File: config.mk
export PLATFORM = asap7
export DESIGN_NAME = muldiv_seq
export DESIGN_NICKNAME = d
export VERILOG_FILES = /design/src/rtl/muldiv_seq.sv
export SDC_FILE = /design/constraint.sdc
export NUM_CORES = 1
export LEC_CHECK = 0
export ABC_AREA = 0
export BUFFER_PORTS_ARGS = -buffer_cell BUFx2_ASAP7_75t_R
export CAP_MARGIN = 20
export CORE_MARGIN = 2.5
export CORE_UTILIZATION = 65
export CORNER = BC
export DETAILED_ROUTE_END_ITERATION = 16
export PLACE_DENSITY = 0.89
export SYNTH_ARGS = -nofsm -noshare
export SYNTH_HDL_FRONTEND = slang
export SYNTH_SLANG_ARGS = --single-unit
File: constraint.sdc
# times in ps, capacitances in fF
create_clock -name clk -period 1120 [get_ports clk]
set_input_delay 56 -clock clk [delete_from_list [all_inputs] [get_ports clk]]
set_output_delay 56 -clock clk [all_outputs]
set_load 2 [all_outputs]
File: src/rtl/muldiv_seq.sv
// Sequential multiply/divide unit with HI/LO result registers.
// Radix-2 shift-add multiply and restoring divide on operand magnitudes, one step per cycle.
module muldiv_seq #(
  parameter int WIDTH = 32
) (
  input  logic             clk,
  input  logic             rst,
  input  logic             start,
  input  logic [2:0]       op,
  input  logic [WIDTH-1:0] a,
  input  logic [WIDTH-1:0] b,
  input  logic             cancel,
  output logic             busy,
  output logic             done,
  output logic [WIDTH-1:0] hi,
  output logic [WIDTH-1:0] lo
);

  localparam int            CW   = $clog2(WIDTH) + 1;
  localparam logic [CW-1:0] LAST = CW'(WIDTH - 1);

  typedef enum logic [1:0] {IDLE, RUN, FIX} state_t;

  state_t           r_state;
  logic [CW-1:0]    r_cnt;
  logic             r_is_div;
  logic             r_neg_q;
  logic             r_neg_r;
  logic             r_div0;
  logic             r_done;
  logic [WIDTH-1:0] r_opb;
  logic [WIDTH-1:0] r_acc;
  logic [WIDTH-1:0] r_q;
  logic [WIDTH-1:0] r_hi;
  logic [WIDTH-1:0] r_lo;

  logic             w_neg_a;
  logic             w_neg_b;
  logic [WIDTH-1:0] w_mag_a;
  logic [WIDTH-1:0] w_mag_b;
  logic [WIDTH:0]   w_sum;
  logic [WIDTH:0]   w_shift;
  logic [WIDTH-1:0] w_diff;
  logic             w_ge;
  logic [WIDTH-1:0] w_acc_nxt;
  logic [WIDTH-1:0] w_q_nxt;
  logic [2*WIDTH-1:0] w_prod;
  logic [WIDTH-1:0] w_res_hi;
  logic [WIDTH-1:0] w_res_lo;

  // NOTE: every signal written here gets a default first, so no latch can be inferred.
  always_comb begin
    w_neg_a = op[0] & a[WIDTH-1];
    w_neg_b = op[0] & b[WIDTH-1];
    w_mag_a = w_neg_a ? -a : a;
    w_mag_b = w_neg_b ? -b : b;

    // Multiply: r_acc:r_q is the partial product, r_q shifts out multiplier bits.
    w_sum   = {1'b0, r_acc} + (r_q[0] ? {1'b0, r_opb} : '0);
    // Divide: r_acc is the partial remainder, r_q shifts dividend out and quotient in.
    w_shift = {r_acc, r_q[WIDTH-1]};
    w_diff  = w_shift[WIDTH-1:0] - r_opb;
    w_ge    = (w_shift >= {1'b0, r_opb});

    if (r_is_div) begin
      w_acc_nxt = w_ge ? w_diff : w_shift[WIDTH-1:0];
      w_q_nxt   = {r_q[WIDTH-2:0], w_ge};
    end else begin
      w_acc_nxt = w_sum[WIDTH:1];
      w_q_nxt   = {w_sum[0], r_q[WIDTH-1:1]};
    end

    w_prod   = r_neg_q ? -{r_acc, r_q} : {r_acc, r_q};
    w_res_hi = w_prod[2*WIDTH-1:WIDTH];
    w_res_lo = w_prod[WIDTH-1:0];
    if (r_is_div) begin
      // With a zero divisor the remainder ends up as |a|; re-signing it restores a.
      w_res_hi = r_neg_r ? -r_acc : r_acc;
      w_res_lo = r_div0 ? '1 : (r_neg_q ? -r_q : r_q);
    end
  end

  // NOTE: sequential state uses non-blocking assignments only, and every register,
  // datapath included, is cleared by the asynchronous reset.
  always_ff @(posedge clk or negedge rst) begin
    if (!rst) begin
      r_state  <= IDLE;
      r_cnt    <= '0;
      r_is_div <= 1'b0;
      r_neg_q  <= 1'b0;
      r_neg_r  <= 1'b0;
      r_div0   <= 1'b0;
      r_done   <= 1'b0;
      r_opb    <= '0;
      r_acc    <= '0;
      r_q      <= '0;
      r_hi     <= '0;
      r_lo     <= '0;
    end else begin
      r_done <= 1'b0;
      case (r_state)
        IDLE: begin
          if (start) begin
            case (op)
              3'b000, 3'b001, 3'b010, 3'b011: begin
                r_state  <= RUN;
                r_cnt    <= '0;
                r_is_div <= op[1];
                r_neg_q  <= w_neg_a ^ w_neg_b;
                r_neg_r  <= w_neg_a;
                r_div0   <= op[1] && (b == '0);
                r_opb    <= w_mag_b;
                r_acc    <= '0;
                r_q      <= w_mag_a;
              end
              3'b100:  r_hi <= a;
              3'b101:  r_lo <= a;
              default: ;
            endcase
          end
        end
        RUN: begin
          if (cancel) begin
            r_state <= IDLE;
          end else begin
            r_acc <= w_acc_nxt;
            r_q   <= w_q_nxt;
            r_cnt <= r_cnt + CW'(1);
            if (r_cnt == LAST) r_state <= FIX;
          end
        end
        FIX: begin
          r_state <= IDLE;
          if (!cancel) begin
            r_hi   <= w_res_hi;
            r_lo   <= w_res_lo;
            r_done <= 1'b1;
          end
        end
        default: r_state <= IDLE;
      endcase
    end
  end

  assign busy = (r_state != IDLE);
  assign done = r_done;
  assign hi   = r_hi;
  assign lo   = r_lo;

endmodule
Word-level counts from Yosys, hierarchy flattened. Index checks and enable logic that the tools add are counted.

Flip-flop bits (word level): 173. Input bits: 71. Output and inout port bits: 66. Logic and storage cells: 91.

$add $sub $neg: 8. Magnitude comparators: 1. Eq/ne operators: 15. Muxes and demuxes: 39. Bitwise logic cells: 3. Reduce and logical (&&, ||, !) cells: 13.

Operator list (number): 2-to-1 mux 32 bit (23); one-hot mux 32 bit (2 select lines) (4); negator 32 bit (4); 2-to-1 mux 64 bit (1); negator 64 bit (1); adder 32 x 32 -> 33 bit (1); >= comparator 33 x 32 -> 1 bit (1); logical NOT 32 bit (1); subtractor 32 bit (1); 2-to-1 mux 6 bit (3); one-hot mux 6 bit (2 select lines) (1); AND reduction 4 bit (3); 2-to-1 mux 2 bit (4); adder 6 x 1 -> 6 bit, second input constant (1); equality test 3 x 2 -> 1 bit, second input constant (2); equality test 3 bit, second input constant (2); equality test 6 x 5 -> 1 bit, second input constant (1); != test 2 x 1 -> 1 bit, second input constant (3); != test 2 bit, second input constant (3); AND reduction 3 bit (2); nonzero test 2 bit (3); one-hot mux 2 bit (2 select lines) (1); OR reduction 4 bit (1); equality test 3 x 1 -> 1 bit, second input constant (1); other kinds (9) (11).

Logic depth before layout (Yosys ltp). Gate-level depths: netlist of run 1.

Depth after elaboration: 6. Gate-level depth with buffers: 19.

Worst setup path before layout of run 1. Ideal clock, no wire load.

Path type: flip-flop to flip-flop. Start point: register r_q[0]. End point: register r_acc[31]. Library setup time: 14.7 ps. Data arrival time: 470.3 ps. Slack: 635.0 ps. Cell stages (with the launch flop): 20. Buffers on the path: 6. Path through: DFFASRHQNx1 BUFx2 BUFx2 BUFx2 BUFx2 BUFx2 BUFx2 OR3x1 FAx1 INVx1 OR4x1 OA21x2 AO21x1 AO21x1 AO22x1 OAI21x1 AO32x1 AO32x1 AND4x1 AO211x2.

Word-level cells in the longest chain between the ends: 5.

RTL lines: from (decl) (line 33) `logic [WIDTH-1:0] r_q;`; from (signal assigned) (line 114) `r_q <= w_mag_a;`; from (signal assigned) (line 127) `r_q <= w_q_nxt;`; 2-to-1 mux 32 bit (line 59) `w_sum = {1'b0, r_acc} + (r_q[0] ? {1'b0, r_opb} : '0);`; adder 32 x 32 -> 33 bit (line 59); 2-to-1 mux 32 bit (line 65) `if (r_is_div) begin`; 2-to-1 mux 32 bit (line 123) `if (cancel) begin`; one-hot mux 32 bit (2 select lines) (line 101) `case (r_state)`; to (signal assigned) (line 126) `r_acc <= w_acc_nxt;`; to (decl) (line 32) `logic [WIDTH-1:0] r_acc;`.

Every way passes these cells. The select of a mux whose other input is x is not followed. A chain may end at the register's enable or synchronous reset.

Worst setup path in the final report of run 1. Same ends and word-level chain as after synthesis.

==> summary by stage, run 1 <==
Outcome
The run finished with clean final reports.

Floorplan
After floorplanning, the core was divided into 75 placement rows. The die is 25.58 µm tall. The die footprint is 654.3 µm². The number of ports placed on the die boundary is 137. The area of the core region is 415.5 µm².

In this run the horizontal extent of the chip is 25.58 µm. The initial standard-cell utilization of the core is 66.26%.

Global route
The maximum number of pins on one net before global-route repair is 94. The via count of the first global-routing pass is 19,102. The total congestion overflow after global routing is 0. The first global-routing pass estimated 10,750 µm of wire. Global routing used 12.79% of the available tracks.

Timing
Headroom to the max-slew limit came out at 9.306%. Clock skew on the completed layout was measured at 9.489 ps. The minimum period implied by the final worst setup slack is 601.6 ps. The number of hold-slack violations in the final timing report is 0. The achievable clock frequency is 1.662 GHz. Setup repair after global routing left no endpoint under its margin. Setup violations remaining at the end of the flow were counted as 0.

The final number of max-transition violations came to 0. The final clock period utilization by the worst path is 53.72%. The final total negative setup slack is 0 ps.

The slew of the pin with the lowest slew margin is 290.2 ps. Across all setup checks in the final design, the least slack found is 518.4 ps.

Pwr
The areal power density over the cells is 6885 nW/µm². Summing internal, switching and leakage power gives 2.004 mW. VDD sags by at most 2.584 mV. The leakage power total is 184.1 nW.

Clock tree
The number of clock buffers inserted by TritonCTS is 17. At the later pin of the worst-skew pair, clock insertion delay measures 71 ps. The root buffer cell chosen for the clock tree is BUFx4_ASAP7_75t_R. The clock tree from TritonCTS is done. The number of post-CTS setup repair buffers is 0. The clock net in this run drives a total of 173 sinks. The largest buffer count on any clock path is 2. After clock tree synthesis, the clock-pin slew on the worst setup and hold paths is 14 ps. In this run the number of H-tree levels came out at 4.

Logic synthesis
The sequential-to-total area share from yosys stat is 23.82%. The main combinational cell family by area after synthesis is compound AO/OA/AOI/OAI gates. The fraction of synthesized cell area in xor and xnor cells is 15.55%. The top cell type by total area after synthesis is DFFASRHQNx1_ASAP7_75t_R. The adder-cell share of the synthesized area is 2.150%.

The most used flip-flop cell after synthesis is DFFASRHQNx1_ASAP7_75t_R. Sorting the synthesized cells by area gives the leading types as DFFASRHQNx1_ASAP7_75t_R 24%, XNOR2x2_ASAP7_75t_R 13%, AO21x1_ASAP7_75t_R 8.7%. The synthesized netlist devotes 28.88% of its cell area to compound gates. The simple-gate share of the synthesized area is 22.13%.

The cell area that synthesis handed to floorplanning was 275.3 µm². The count of mapped cells out of synthesis is 2,238. After synthesis the netlist holds a flip-flop and latch count of 173.

The commonest cells after synthesis are 274 x AO21x1_ASAP7_75t_R, 224 x XNOR2x2_ASAP7_75t_R, 183 x OA21x2_ASAP7_75t_R, 181 x BUFx2_ASAP7_75t_R, 173 x DFFASRHQNx1_ASAP7_75t_R. The count of yosys warnings during synthesis is 1. The share of async-settable or async-resettable flops after synthesis is 100.0%.

The area share of the leading cell type in the synthesized netlist is 23.82%. By instance count, the leading cell after synthesis is AO21x1_ASAP7_75t_R. A synthesized cell averages 0.1230 µm². The number of distinct library cell variants in the gate-level netlist after synthesis is 43.

Placed design
The placer's final routability congestion estimate is 0.6485. The pre-CTS setup slack is 585.5 ps. The half-perimeter wire length of the detailed placement result is 5485 µm. The count of input and output buffers is 136.

Finish
The multi-input combinational cells in the finished layout cover a total of 189.3 µm². For this run, the post-layout net count is 2,472. The number of inserted diodes is 0.

In the final layout, the share of cells above drive strength 1 is 41.13%. The final-layout fill cell count is 2,083. Summing all flip-flop and latch instances after layout gives 65.58 µm². The area growth from synthesis to layout is 5.725%.

Route
The per-cell routed wire length is 2.819 µm. In the routed design, unresolved DRC markers number 0. The detailed router finished its first iteration with 714 violations. The first detailed-routing pass took 4 iterations.

The post-detailed-route via-to-cell ratio is 8.810. The count of nets left with antenna violations once routing finished came out at 0. The sum of routed wire length over all layers is 7223 µm. The count of vias placed by the detailed router is 22,571.

Worst setup path
The critical path start-end classification is register to register. STA puts the critical path data arrival time at 654 ps. Along the worst path, the maximum fanout reaches 84.

The worst setup path is launched from a register. The worst path required time is 1173 ps. STA classifies the critical path endpoint as a register.

Run
Max-cap violations in this run came to 0.

Hold path
The min-delay analysis places its worst path in the category input port to register.
==> path summary, 6_finish.rpt <==
path	from	to	slack, ps	cells after the start
max	r_q[0]	r_acc[31]	518	14
min	b[29]	r_opb[29]	7	3
max reg2reg	r_q[0]	r_acc[31]	518	14
min reg2reg	r_div0	r_div0	38	1
max in group asynchronous	rst	r_opb[16]	978	4
min in group asynchronous	rst	lo[12]	12	3
==> layout by cell type, fill, tap and decap left out, types with 4 or more instances in the layout <==
cell,n
OR2x2_ASAP7_75t_R,66
AO211x2_ASAP7_75t_R,9
MAJx2_ASAP7_75t_R,42
OA211x2_ASAP7_75t_R,83
BUFx6f_ASAP7_75t_R,4
BUFx10_ASAP7_75t_R,16
XOR2x2_ASAP7_75t_R,43
AND5x1_ASAP7_75t_R,14
NOR2x1_ASAP7_75t_R,57
OAI21x1_ASAP7_75t_R,36
AND4x1_ASAP7_75t_R,38
NAND2x1_ASAP7_75t_R,136
INVx1_ASAP7_75t_R,167
TIEHIx1_ASAP7_75t_R,173
AO22x1_ASAP7_75t_R,14
OR3x4_ASAP7_75t_R,6
AO221x1_ASAP7_75t_R,20
AND3x1_ASAP7_75t_R,87
OR5x1_ASAP7_75t_R,20
AO21x1_ASAP7_75t_R,274
OA22x2_ASAP7_75t_R,4
OR4x2_ASAP7_75t_R,7
OA21x2_ASAP7_75t_R,183
INVx5_ASAP7_75t_R,6
AOI22x1_ASAP7_75t_R,12
DFFASRHQNx1_ASAP7_75t_R,173
AND2x2_ASAP7_75t_R,128
XNOR2x2_ASAP7_75t_R,224
OR3x1_ASAP7_75t_R,67
AO32x1_ASAP7_75t_R,22
INVx3_ASAP7_75t_R,5
BUFx2_ASAP7_75t_R,139
AOI21x1_ASAP7_75t_R,60
OR4x1_ASAP7_75t_R,30
AOI211x1_ASAP7_75t_R,9
BUFx3_ASAP7_75t_R,7
==> flip-flops by register name (all words and copies together) (netlist names) <==
signal and count:
r_is_div 1, r_neg_q 1, r_state 2, r_opb 32
r_neg_r 1, r_acc 32, r_q 32, lo 32
hi 32, r_div0 1, done 1, r_cnt 6
==> critical path, cell delays in order (launching register included) <==
cell	delay (ps)
DFFASRHQNx1_ASAP7_75t_R	116
BUFx6f_ASAP7_75t_R	52
OR3x1_ASAP7_75t_R	57
FAx1_ASAP7_75t_R	36
INVx1_ASAP7_75t_R	16
OR4x1_ASAP7_75t_R	28
OA21x2_ASAP7_75t_R	15
AO21x1_ASAP7_75t_R	21
AO21x1_ASAP7_75t_R	18
AO22x1_ASAP7_75t_R	31
OAI21x1_ASAP7_75t_R	19
AO32x1_ASAP7_75t_R	25
AO32x1_ASAP7_75t_R	25
AND4x1_ASAP7_75t_R	24
AO211x2_ASAP7_75t_R	19
==> cell families after synthesis <==
logic type | after synthesis
XOR/XNOR | 267
other | 1
buffers and inverters | 348
AND/OR/NAND/NOR | 664
flip-flops | 173
AO/OA/AOI/OAI | 741
adder cells (fa/ha/maj) | 44
==> repair_timing <==
item,in CTS,in global routing
hold buffers,2,1
endpoints found under the hold margin,21,1
gates resized for setup,0,0
==> area by class of cell <==
| cell class | count | share of cell area [%] |
|---|---|---|
| Inverter | 167 | 2.510 |
| Tie cell | 173 | 2.600 |
| Multi-Input combinational cell | 1716 | 65.02 |
| Clock buffer | 18 | 1.182 |
| Sequential cell | 173 | 22.53 |
| Clock inverter | 14 | 0.5961 |
| Timing Repair Buffer | 151 | 4.057 |
| Tap cell | 150 | 1.503 |
==> routing by layer <==
layer / up-vias / wire (µm) / GRT usage [%]
M6: 0 / 5 / 0
M5: 9 / 221 / 2.910
M7: - / 0 / 0
M3: 2279 / 3375 / 24.62
M2: 12147 / 2283 / 30.61
M4: 167 / 1338 / 4.301
M1: 7969 / - / -
==> through the flow <==
step	utilization, %	instance area (µm²)	instances	hold slack, ps
after CTS	70.03	291.0	2561	0.2369
after global placement	68.55	284.8	2523	38.10
after floorplan	-	282.8	2410	36.50
after detailed placement	68.75	285.7	2527	38.31
after global routing	70.05	291.1	2562	3.254
final	70.05	291.1	2562	6.892
==> report_power, final <==
group | internal [mW] | leakage [nW] | switching (mW)
sequential | 0.301 | 20.1 | 0.184
combinational | 0.752 | 160 | 0.570
clock | 0.0947 | 4.26 | 0.102
Note: power is estimated with default switching activity, not from simulation.
==> inputs of run 2 (changes only) <==
Settings changed: ABC_AREA 0 to 1, CORE_UTILIZATION 65 to 63, PLACE_DENSITY 0.89 to 0.87.
Clock period 1120 ps to 630 ps, I/O delays scaled along.
==> run 2 against run 1 <==
  * Sequential share of layout area shrank 3.2 points
  * Critical endpoint is now lo[11]
  * Final area up 16%
  * Area after synthesis up 14%
  * Cell count up 26%
  * Global-route usage rose by 0.46 points
  * Hold slack got worse by 5.0 ps
  * Die area rose by 14%
  * Highest routed layer unchanged
==> summary by stage, run 2 <==
Outcome
The flow ran to the end, and the final reports show no timing, DRC or antenna violations.

Clock tree
TritonCTS built the clock tree. The number of post-CTS setup repair buffers is 0 (unchanged). The clock latency at the later pin of the worst-skew pair is 69 ps (-3 ps).

The cts-stage hold buffer count is 71 (+69). The clock transition at the registers of the reported paths is 12 ps (about the same). The clock root buffer is BUFx8_ASAP7_75t_R. The number of clock buffers inserted by TritonCTS is 17 (unchanged). The largest buffer count on any clock path is 2 (unchanged). The count of H-tree levels built during CTS is 4 (unchanged). The total clock sinks came to 173 (unchanged). The post-cts sizing count is 0 (unchanged).

Placed design
The half-perimeter wire length of the detailed placement result is 6587 µm (+20%). The placed instance area was 325.3 µm² (+14%). The placer's final routability congestion estimate is 0.6827 (+5.3%). The count of input and output buffers is 136 (unchanged).

Timing
The achievable clock frequency is 2.145 GHz (+29%). The final clock period utilization by the worst path came to 74.00% (+20 points). Setup repair after global routing left no endpoint under its margin. The number of hold-slack violations in the final timing report is 0 (unchanged).

The final number of max-transition violations is 0 (unchanged). The minimum period implied by the final worst setup slack is 466.2 ps (-135.5 ps). The largest clock skew in the final design is 9.691 ps (+0.2015 ps).

The number of setup violations in the final report came to 0 (unchanged). The max-slew headroom at the worst pin is 2.327% (-7.0 points). The final total negative setup slack is 0 ps (unchanged). The slew of the pin with the lowest slew margin was 312.6 ps (+22.33 ps).

Logic synthesis
Among all cell types in the netlist, the one instantiated most often is INVx1_ASAP7_75t_R. The area share of the leading cell type in the synthesized netlist came to 20.85% (-3.0 points). The number of distinct library cell variants in the gate-level netlist after synthesis came to 46 (+7.0%).

The synthesized area is 314.5 µm² (+14%). For this run, the leading register cell type out of synthesis is DFFASRHQNx1_ASAP7_75t_R. The sequential-to-total area share from yosys stat is 20.85% (-3.0 points). The number of synthesized register bits is 173 (unchanged). The share of async-settable or async-resettable flops after synthesis was 100.0% (unchanged).

Sorting the synthesized cells by how often they occur yields 388 x INVx1_ASAP7_75t_R, 313 x NAND2x1_ASAP7_75t_R, 309 x NOR2x1_ASAP7_75t_R, 253 x AOI21x1_ASAP7_75t_R, 250 x AO21x1_ASAP7_75t_R. The top cell type by total area after synthesis is DFFASRHQNx1_ASAP7_75t_R. Ranked by total cell area, the synthesized netlist is headed by DFFASRHQNx1_ASAP7_75t_R 21%, AOI21x1_ASAP7_75t_R 9.4%, NAND2x1_ASAP7_75t_R 8.7%.

The count of mapped cells out of synthesis is 2,782 (+24%). The count of yosys warnings during synthesis is 1 (unchanged). The average cell area after synthesis is 0.1130 µm² (-8.1%).

Route
The detailed-router iteration count before antenna repair is 4 (unchanged). The post-detailed-route via-to-cell ratio came to 7.931 (-10%). The number of nets with antenna violations after detailed routing came to 0 (unchanged).

The per-cell routed wire length came to 2.567 µm (-8.9%). The final routed DRC violation total came to 0 (unchanged). The count of vias placed by the detailed router is 25,587 (+13%). The sum of routed wire length over all layers came to 8282 µm (+15%). The detailed router's first-iteration violation count is 479 (-33%).

Pwr
The cell-internal power was 2.055 mW (+79%). The areal power density over the cells is 12,760 nW/µm² (+85%). The part of the power in combinational logic is 69.9% (+3.9 points). The relative contribution of sequential cells to total power is 18.6% (-5.6 points). The overall power is 4.324 mW (+120%).

The switching power share of the total is 52.48% (+9.8 points). The leakage power total was 199.2 nW (+8.2%). The power dissipated by switching net loads is 2.269 mW (+170%).

The worst supply voltage drop on vdd is 4.345 mV (+68%). The clock network fraction of design power was 11.5% (+1.7 points).

Worst setup path
The worst path required time is 687 ps (-485 ps). STA classifies the critical path endpoint as a register. The startpoint class of the critical path is a register. The setup path with the least slack is of type register to register. The path depth of the worst reg2reg path came to 11 (-3). The largest fanout on the critical path is 52 (-38%).

The worst path arrival time is 524 ps (-131 ps).

Global route
The first-pass GRT wire length is 12,540 µm (+17%). The maximum number of pins on one net before global-route repair is 69 (-27%). The overall global routing resource usage is 13.25% (+0.46 points).

The total congestion overflow after global routing came to 0 (unchanged). The via count of the first global-routing pass is 22,994 (+20%).

Hold path
The worst hold path belongs to the class input port to register. The number of cells on the worst hold path is 4 (+1).

Run
The count of maximum capacitance violations is 0 (unchanged).

Floorplan
The die footprint is 747.6 µm² (+14%). The number of ports placed on the die boundary came to 137 (unchanged). The x dimension of the die is 27.34 µm (+6.9%). The initial standard-cell utilization of the core is 63.70% (-2.6 points).

The area of the core region came to 493.8 µm² (+19%). The total number of placement rows is 82 (+9.3%). The height of the die is 27.34 µm (+6.9%).

Finish
The number of nets in the finished design is 3,122 (+26%). The number of inserted diodes was 0 (unchanged). The most frequent standard cell in the layout excluding fill and tap cells is INVx1_ASAP7_75t_R. The layout overhead on the synthesized area is 7.723%. In the layout the commonest cells are 386 x INVx1_ASAP7_75t_R, 313 x NAND2x1_ASAP7_75t_R, 306 x NOR2x1_ASAP7_75t_R, 253 x AOI21x1_ASAP7_75t_R, 250 x AO21x1_ASAP7_75t_R.

The fraction of final layout cells with drive strength greater than 1 is 25.02% (-16 points). The design area was 338.8 µm² (+16%).
## run 2: changes by cell type after synthesis, moves of 33 or more
cell,delta
AOI21x1_ASAP7_75t_R,+193
AOI22x1_ASAP7_75t_R,+33
BUFx2_ASAP7_75t_R,-81
INVx1_ASAP7_75t_R,+221
MAJx2_ASAP7_75t_R,-40
NAND2x1_ASAP7_75t_R,+176
NOR2x1_ASAP7_75t_R,+252
OA211x2_ASAP7_75t_R,-81
OA21x2_ASAP7_75t_R,-51
OAI21x1_ASAP7_75t_R,+184
OR2x2_ASAP7_75t_R,-56
OR3x1_ASAP7_75t_R,-60
XNOR2x2_ASAP7_75t_R,-187
XOR2x2_ASAP7_75t_R,+59
## run 2: area by class of cell
class | count | area (µm²)
Inverter | 411 | 18.40
Timing Repair Buffer | 222 | 16.53
Sequential cell | 173 | 65.58
Clock inverter | 13 | 2.624
Tap cell | 164 | 4.782
Tie cell | 173 | 7.567
Multi-Input combinational cell | 2051 | 217.6
Clock buffer | 19 | 5.715
Fill cell | 2459 | 155.0
## run 2: cells by family after synthesis
| logic type | Yosys count | share of synthesized area [%] |
|---|---|---|
| AOI/OAI and AO/OA | 926 | 32.05 |
| DFF | 173 | 20.85 |
| other | 1 | 0.01391 |
| buffers and inverters | 557 | 10.00 |
| and+or+nand+nor | 975 | 29.39 |
| adders and majority gates | 4 | 0.2132 |
| xor gates and xnor gates | 146 | 7.478 |
## run 2: per-stage QoR
step | std cells | util [%] | worst slack, ps | hold WS [ps]
6_report | 3226 | 68.61 | 163.8 | 1.894
5_1_grt | 3226 | 68.61 | 155.6 | 1.650
4_1_cts | 3226 | 68.61 | 176.9 | 0.03441
3_5_place_dp | 3123 | 65.88 | 187.7 | 39.50
3_3_place_gp | 3123 | 65.88 | 192.2 | 39.62
2_1_floorplan | 2954 | - | 348.2 | 14.60
## run 2: routing by layer
metal	vias up	wire length [µm]	GRT usage, %
M2	13778	2561	29.15
M5	14	225	2.628
M7	-	0	0
M6	0	9	0
M4	201	1310	4.454
M3	2245	4175	27.90
M1	9349	-	-
## run 2: power groups by stage
| stage | clock (mW) | sequential [mW] | combinational (mW) |
|---|---|---|---|
| floorplan | 0 | 0.649 | 2.81 |
| global placement | 0 | 0.800 | 2.91 |
| finish | 0.497 | 0.806 | 3.02 |
| detailed placement | 0 | 0.804 | 2.96 |
| global route | 0.511 | 0.812 | 3.11 |
| CTS | 0.496 | 0.797 | 2.97 |
## run 2: final timing paths
kind	slack [ps]	endpoint	from
setup / recovery	164	lo[11]	r_state[0]
setup reg to reg	164	lo[11]	r_state[0]
hold / removal	2	r_opb[27]	b[27]
hold reg to reg	40	hi[0]	hi[0]
max in group asynchronous	517	hi[12]	rst
min in group asynchronous	10	lo[28]	rst
## run 2: worst max-delay path, stage by stage, from the launching register on
cell	delay, ps
DFFASRHQNx1_ASAP7_75t_R	55
INVx1_ASAP7_75t_R	22
NOR2x2_ASAP7_75t_R	37
INVx2_ASAP7_75t_R	16
BUFx3_ASAP7_75t_R	52
OA22x2_ASAP7_75t_R	31
AND2x2_ASAP7_75t_R	44
INVx1_ASAP7_75t_R	50
BUFx3_ASAP7_75t_R	40
AO21x1_ASAP7_75t_R	27
AO21x1_ASAP7_75t_R	17
OA21x2_ASAP7_75t_R	13
==> inputs of run 3 (changes only) <==
Clock period 630 ps to 483 ps, I/O delays scaled along.
==> run 3 against run 2 <==
  * Via count is 1.3% higher
  * Routed wire length is 2.1% higher
  * Hold slack better by 1.8 ps
  * Cell count is 1.7% higher
  * First-iteration DRC count is 26% higher
  * Register-to-register slack worse by 66 ps
  * Utilization is 0.94 points higher
  * Critical path type unchanged
  * Critical endpoint is now r_acc[25]
  * Largest cell class unchanged
==> summary by stage, run 3 (same netlist as run 2, synthesis figures left out) <==
Worst setup path
The worst setup path is captured at a register. The path depth of the worst reg2reg path came to 13 (+2). The largest fanout on the critical path is 25 (-52%).

In this run the critical register-to-register path is launched from r_acc[0]. The worst setup path is launched from a register. Tracing the worst setup path back leads to its startpoint at r_acc[0]. The worst path arrival time is 430 ps (-94 ps). The critical path start-end classification is register to register.

The worst path required time is 528 ps (-159 ps). The worst reg-to-reg setup slack was 98 ps (-66 ps). The timing endpoint of the critical path is r_acc[25].

The reg-to-reg critical path endpoint is r_acc[25].

Clock tree
The clock latency at the later pin of the worst-skew pair was 67 ps (-2 ps). The number of clock buffers inserted by TritonCTS was 17 (unchanged). The clock root buffer is BUFx8_ASAP7_75t_R. The total clock sinks is 173 (unchanged). The clock tree from TritonCTS is done. The number of post-CTS setup repair buffers was 0 (unchanged). The clock transition at the registers of the reported paths is 11 ps (about the same). The largest buffer count on any clock path was 2 (unchanged). The count of H-tree levels built during CTS is 4 (unchanged).

Floorplan
The initial standard-cell utilization of the core is 63.70% (unchanged). The height of the die was 27.34 µm (unchanged). The die footprint is 747.6 µm² (unchanged). The x dimension of the die was 27.34 µm (unchanged). The area of the core region is 493.8 µm² (unchanged). The number of ports placed on the die boundary is 137 (unchanged). The total number of placement rows is 82 (unchanged).

Timing
The achievable clock frequency was 2.599 GHz (+21%). The final total negative setup slack is 0 ps (unchanged). The max-slew headroom at the worst pin is 36.53% (+34 points). The final clock period utilization by the worst path is 79.66% (+5.7 points).

The minimum period implied by the final worst setup slack is 384.8 ps (-81.42 ps). The number of hold-slack violations in the final timing report was 0 (unchanged). The slew of the pin with the lowest slew margin is 203.1 ps (-109.5 ps). Setup repair after global routing left no endpoint under its margin. The final number of max-transition violations is 0 (unchanged). The number of setup violations in the final report is 0 (unchanged). The largest clock skew in the final design is 9.236 ps (-0.4545 ps).

Finish
The number of nets in the finished design is 3,178 (+1.8%). The top cell types in the final layout, fill and taps aside, are 386 x INVx1_ASAP7_75t_R, 313 x NAND2x1_ASAP7_75t_R, 306 x NOR2x1_ASAP7_75t_R, 254 x BUFx2_ASAP7_75t_R, 253 x AOI21x1_ASAP7_75t_R. The area of combinational cells with multiple inputs is 217.6 µm² (unchanged). The utilization of the core after routing was 69.55% (+0.94 points). The library cell used most frequently in the layout, excluding fill and tap cells, is INVx1_ASAP7_75t_R. The area taken by flip-flops and latches is 65.58 µm² (unchanged). The number of inserted diodes came to 0 (unchanged). The fraction of final layout cells with drive strength greater than 1 is 26.36% (+1.3 points). The final-layout fill cell count is 2,452 (-0.28%). The layout overhead on the synthesized area is 9.193%.

Pwr
The leakage power total is 203.2 nW (+2.0%). The areal power density over the cells is 16,530 nW/µm² (+30%). The worst supply voltage drop on vdd came to 5.814 mV (+34%).

Route
The count of vias placed by the detailed router came to 25,927 (+1.3%). The sum of routed wire length over all layers is 8455 µm (+2.1%). The post-detailed-route via-to-cell ratio was 7.900 (-0.40%). The number of nets with antenna violations after detailed routing is 0 (unchanged).

The final routed DRC violation total is 0 (unchanged). The detailed router's first-iteration violation count is 605 (+26%). The detailed-router iteration count before antenna repair is 4 (unchanged). The per-cell routed wire length is 2.576 µm (+0.35%).

Global route
The first-pass GRT wire length is 12,750 µm (+1.7%). The via count of the first global-routing pass was 23,376 (+1.7%). The total congestion overflow after global routing is 0 (unchanged). The maximum number of pins on one net before global-route repair is 70 (+1.4%).

The overall global routing resource usage is 13.48% (+0.23 points).

Placed design
The count of input and output buffers is 136 (unchanged). The half-perimeter wire length of the detailed placement result is 6667 µm (+1.2%). The placer's final routability congestion estimate is 0.7234 (+6.0%).

Outcome
The run finished with clean final reports.

Hold path
The path class of the lowest-slack min-delay path is input port to register.

Run
The count of maximum capacitance violations came to 0 (unchanged).
[run 3: changes by cell type in the layout (fill, tap and decap cells not counted)]
| cell | before | now |
|---|---|---|
| BUFx3_ASAP7_75t_R | 14 | 17 |
| BUFx12_ASAP7_75t_R | 1 | 3 |
| INVx3_ASAP7_75t_R | 4 | 2 |
| INVx4_ASAP7_75t_R | 4 | 3 |
| BUFx8_ASAP7_75t_R | 2 | 4 |
| INVx5_ASAP7_75t_R | 2 | 3 |
| CKINVDCx5p33_ASAP7_75t_R | 1 | 2 |
| CKINVDCx6p67_ASAP7_75t_R | 3 | 0 |
| BUFx6f_ASAP7_75t_R | 2 | 6 |
| BUFx16f_ASAP7_75t_R | 16 | 17 |
| BUFx2_ASAP7_75t_R | 206 | 254 |
[run 3: where the power goes]
part	internal (mW)	total (mW)	switching (mW)
sequential	0.717	1.03	0.310
combinational	1.59	3.98	2.39
clock	0.404	0.671	0.268
[run 3: critical path, stage by stage, from the launching register on]
cell and delay [ps]:
DFFASRHQNx1_ASAP7_75t_R 73, INVx3_ASAP7_75t_R 24, NAND2x1_ASAP7_75t_R 13, NAND2x1_ASAP7_75t_R 16, AOI21x1_ASAP7_75t_R 14, OAI21x1_ASAP7_75t_R 18
NAND2x1_ASAP7_75t_R 14, AOI21x1_ASAP7_75t_R 15, OAI21x1_ASAP7_75t_R 15, NAND2x2_ASAP7_75t_R 48, INVx4_ASAP7_75t_R 42, NAND2x1_ASAP7_75t_R 24
AOI21x1_ASAP7_75t_R 13, OAI21x1_ASAP7_75t_R 10
[run 3: worst min path at each step]
| stage | start | endpoint | slack (ps) | depth (start not counted) |
|---|---|---|---|---|
| after global placement | hi[2] | hi[2] | 39 | 1 |
| final | b[14] | r_opb[14] | 4 | 4 |
| after global routing | a[25] | lo[25] | 2 | 5 |
| after floorplan | rst | done | 7 | 0 |
| after CTS | a[7] | hi[7] | 0.4 | 5 |
| after detailed placement | rst | lo[16] | 31 | 1 |
[run 3: layer usage]
metal | wire length [µm] | GRT usage (%)
M7 | 0 | 0
M6 | 5 | 0
M5 | 316 | 3.590
M4 | 1217 | 3.774
M3 | 4272 | 28.48
M2 | 2643 | 29.43
[run 3: area by class of cell]
class | count | share of cell area (%)
Multi-Input combinational cell | 2051 | 63.36
Sequential cell | 173 | 19.10
Clock inverter | 9 | 0.5137
Timing Repair Buffer | 278 | 6.173
Inverter | 411 | 5.358
Tie cell | 173 | 2.203
Tap cell | 164 | 1.393
Clock buffer | 23 | 1.902
[run 3: repair_timing]
| item | CTS | global route |
|---|---|---|
| endpoints found under the hold margin | 126 | 0 |
| resized for setup | 0 | 0 |
| hold buffers | 119 | 0 |
[run 3: stage by stage]
step	power [mW]	std cells	hold WS, ps	area [µm²]	setup WS [ps]
floorplan	4.515	2954	7.247	322.0	201.2
CTS	5.614	3282	0.4323	343.4	107.6
detailed placement	4.915	3131	31.46	326.4	112.9
finish	5.676	3282	3.674	343.4	98.25
global route	5.819	3282	2.368	343.4	87.25
global placement	4.857	3130	39.46	326.1	125.7
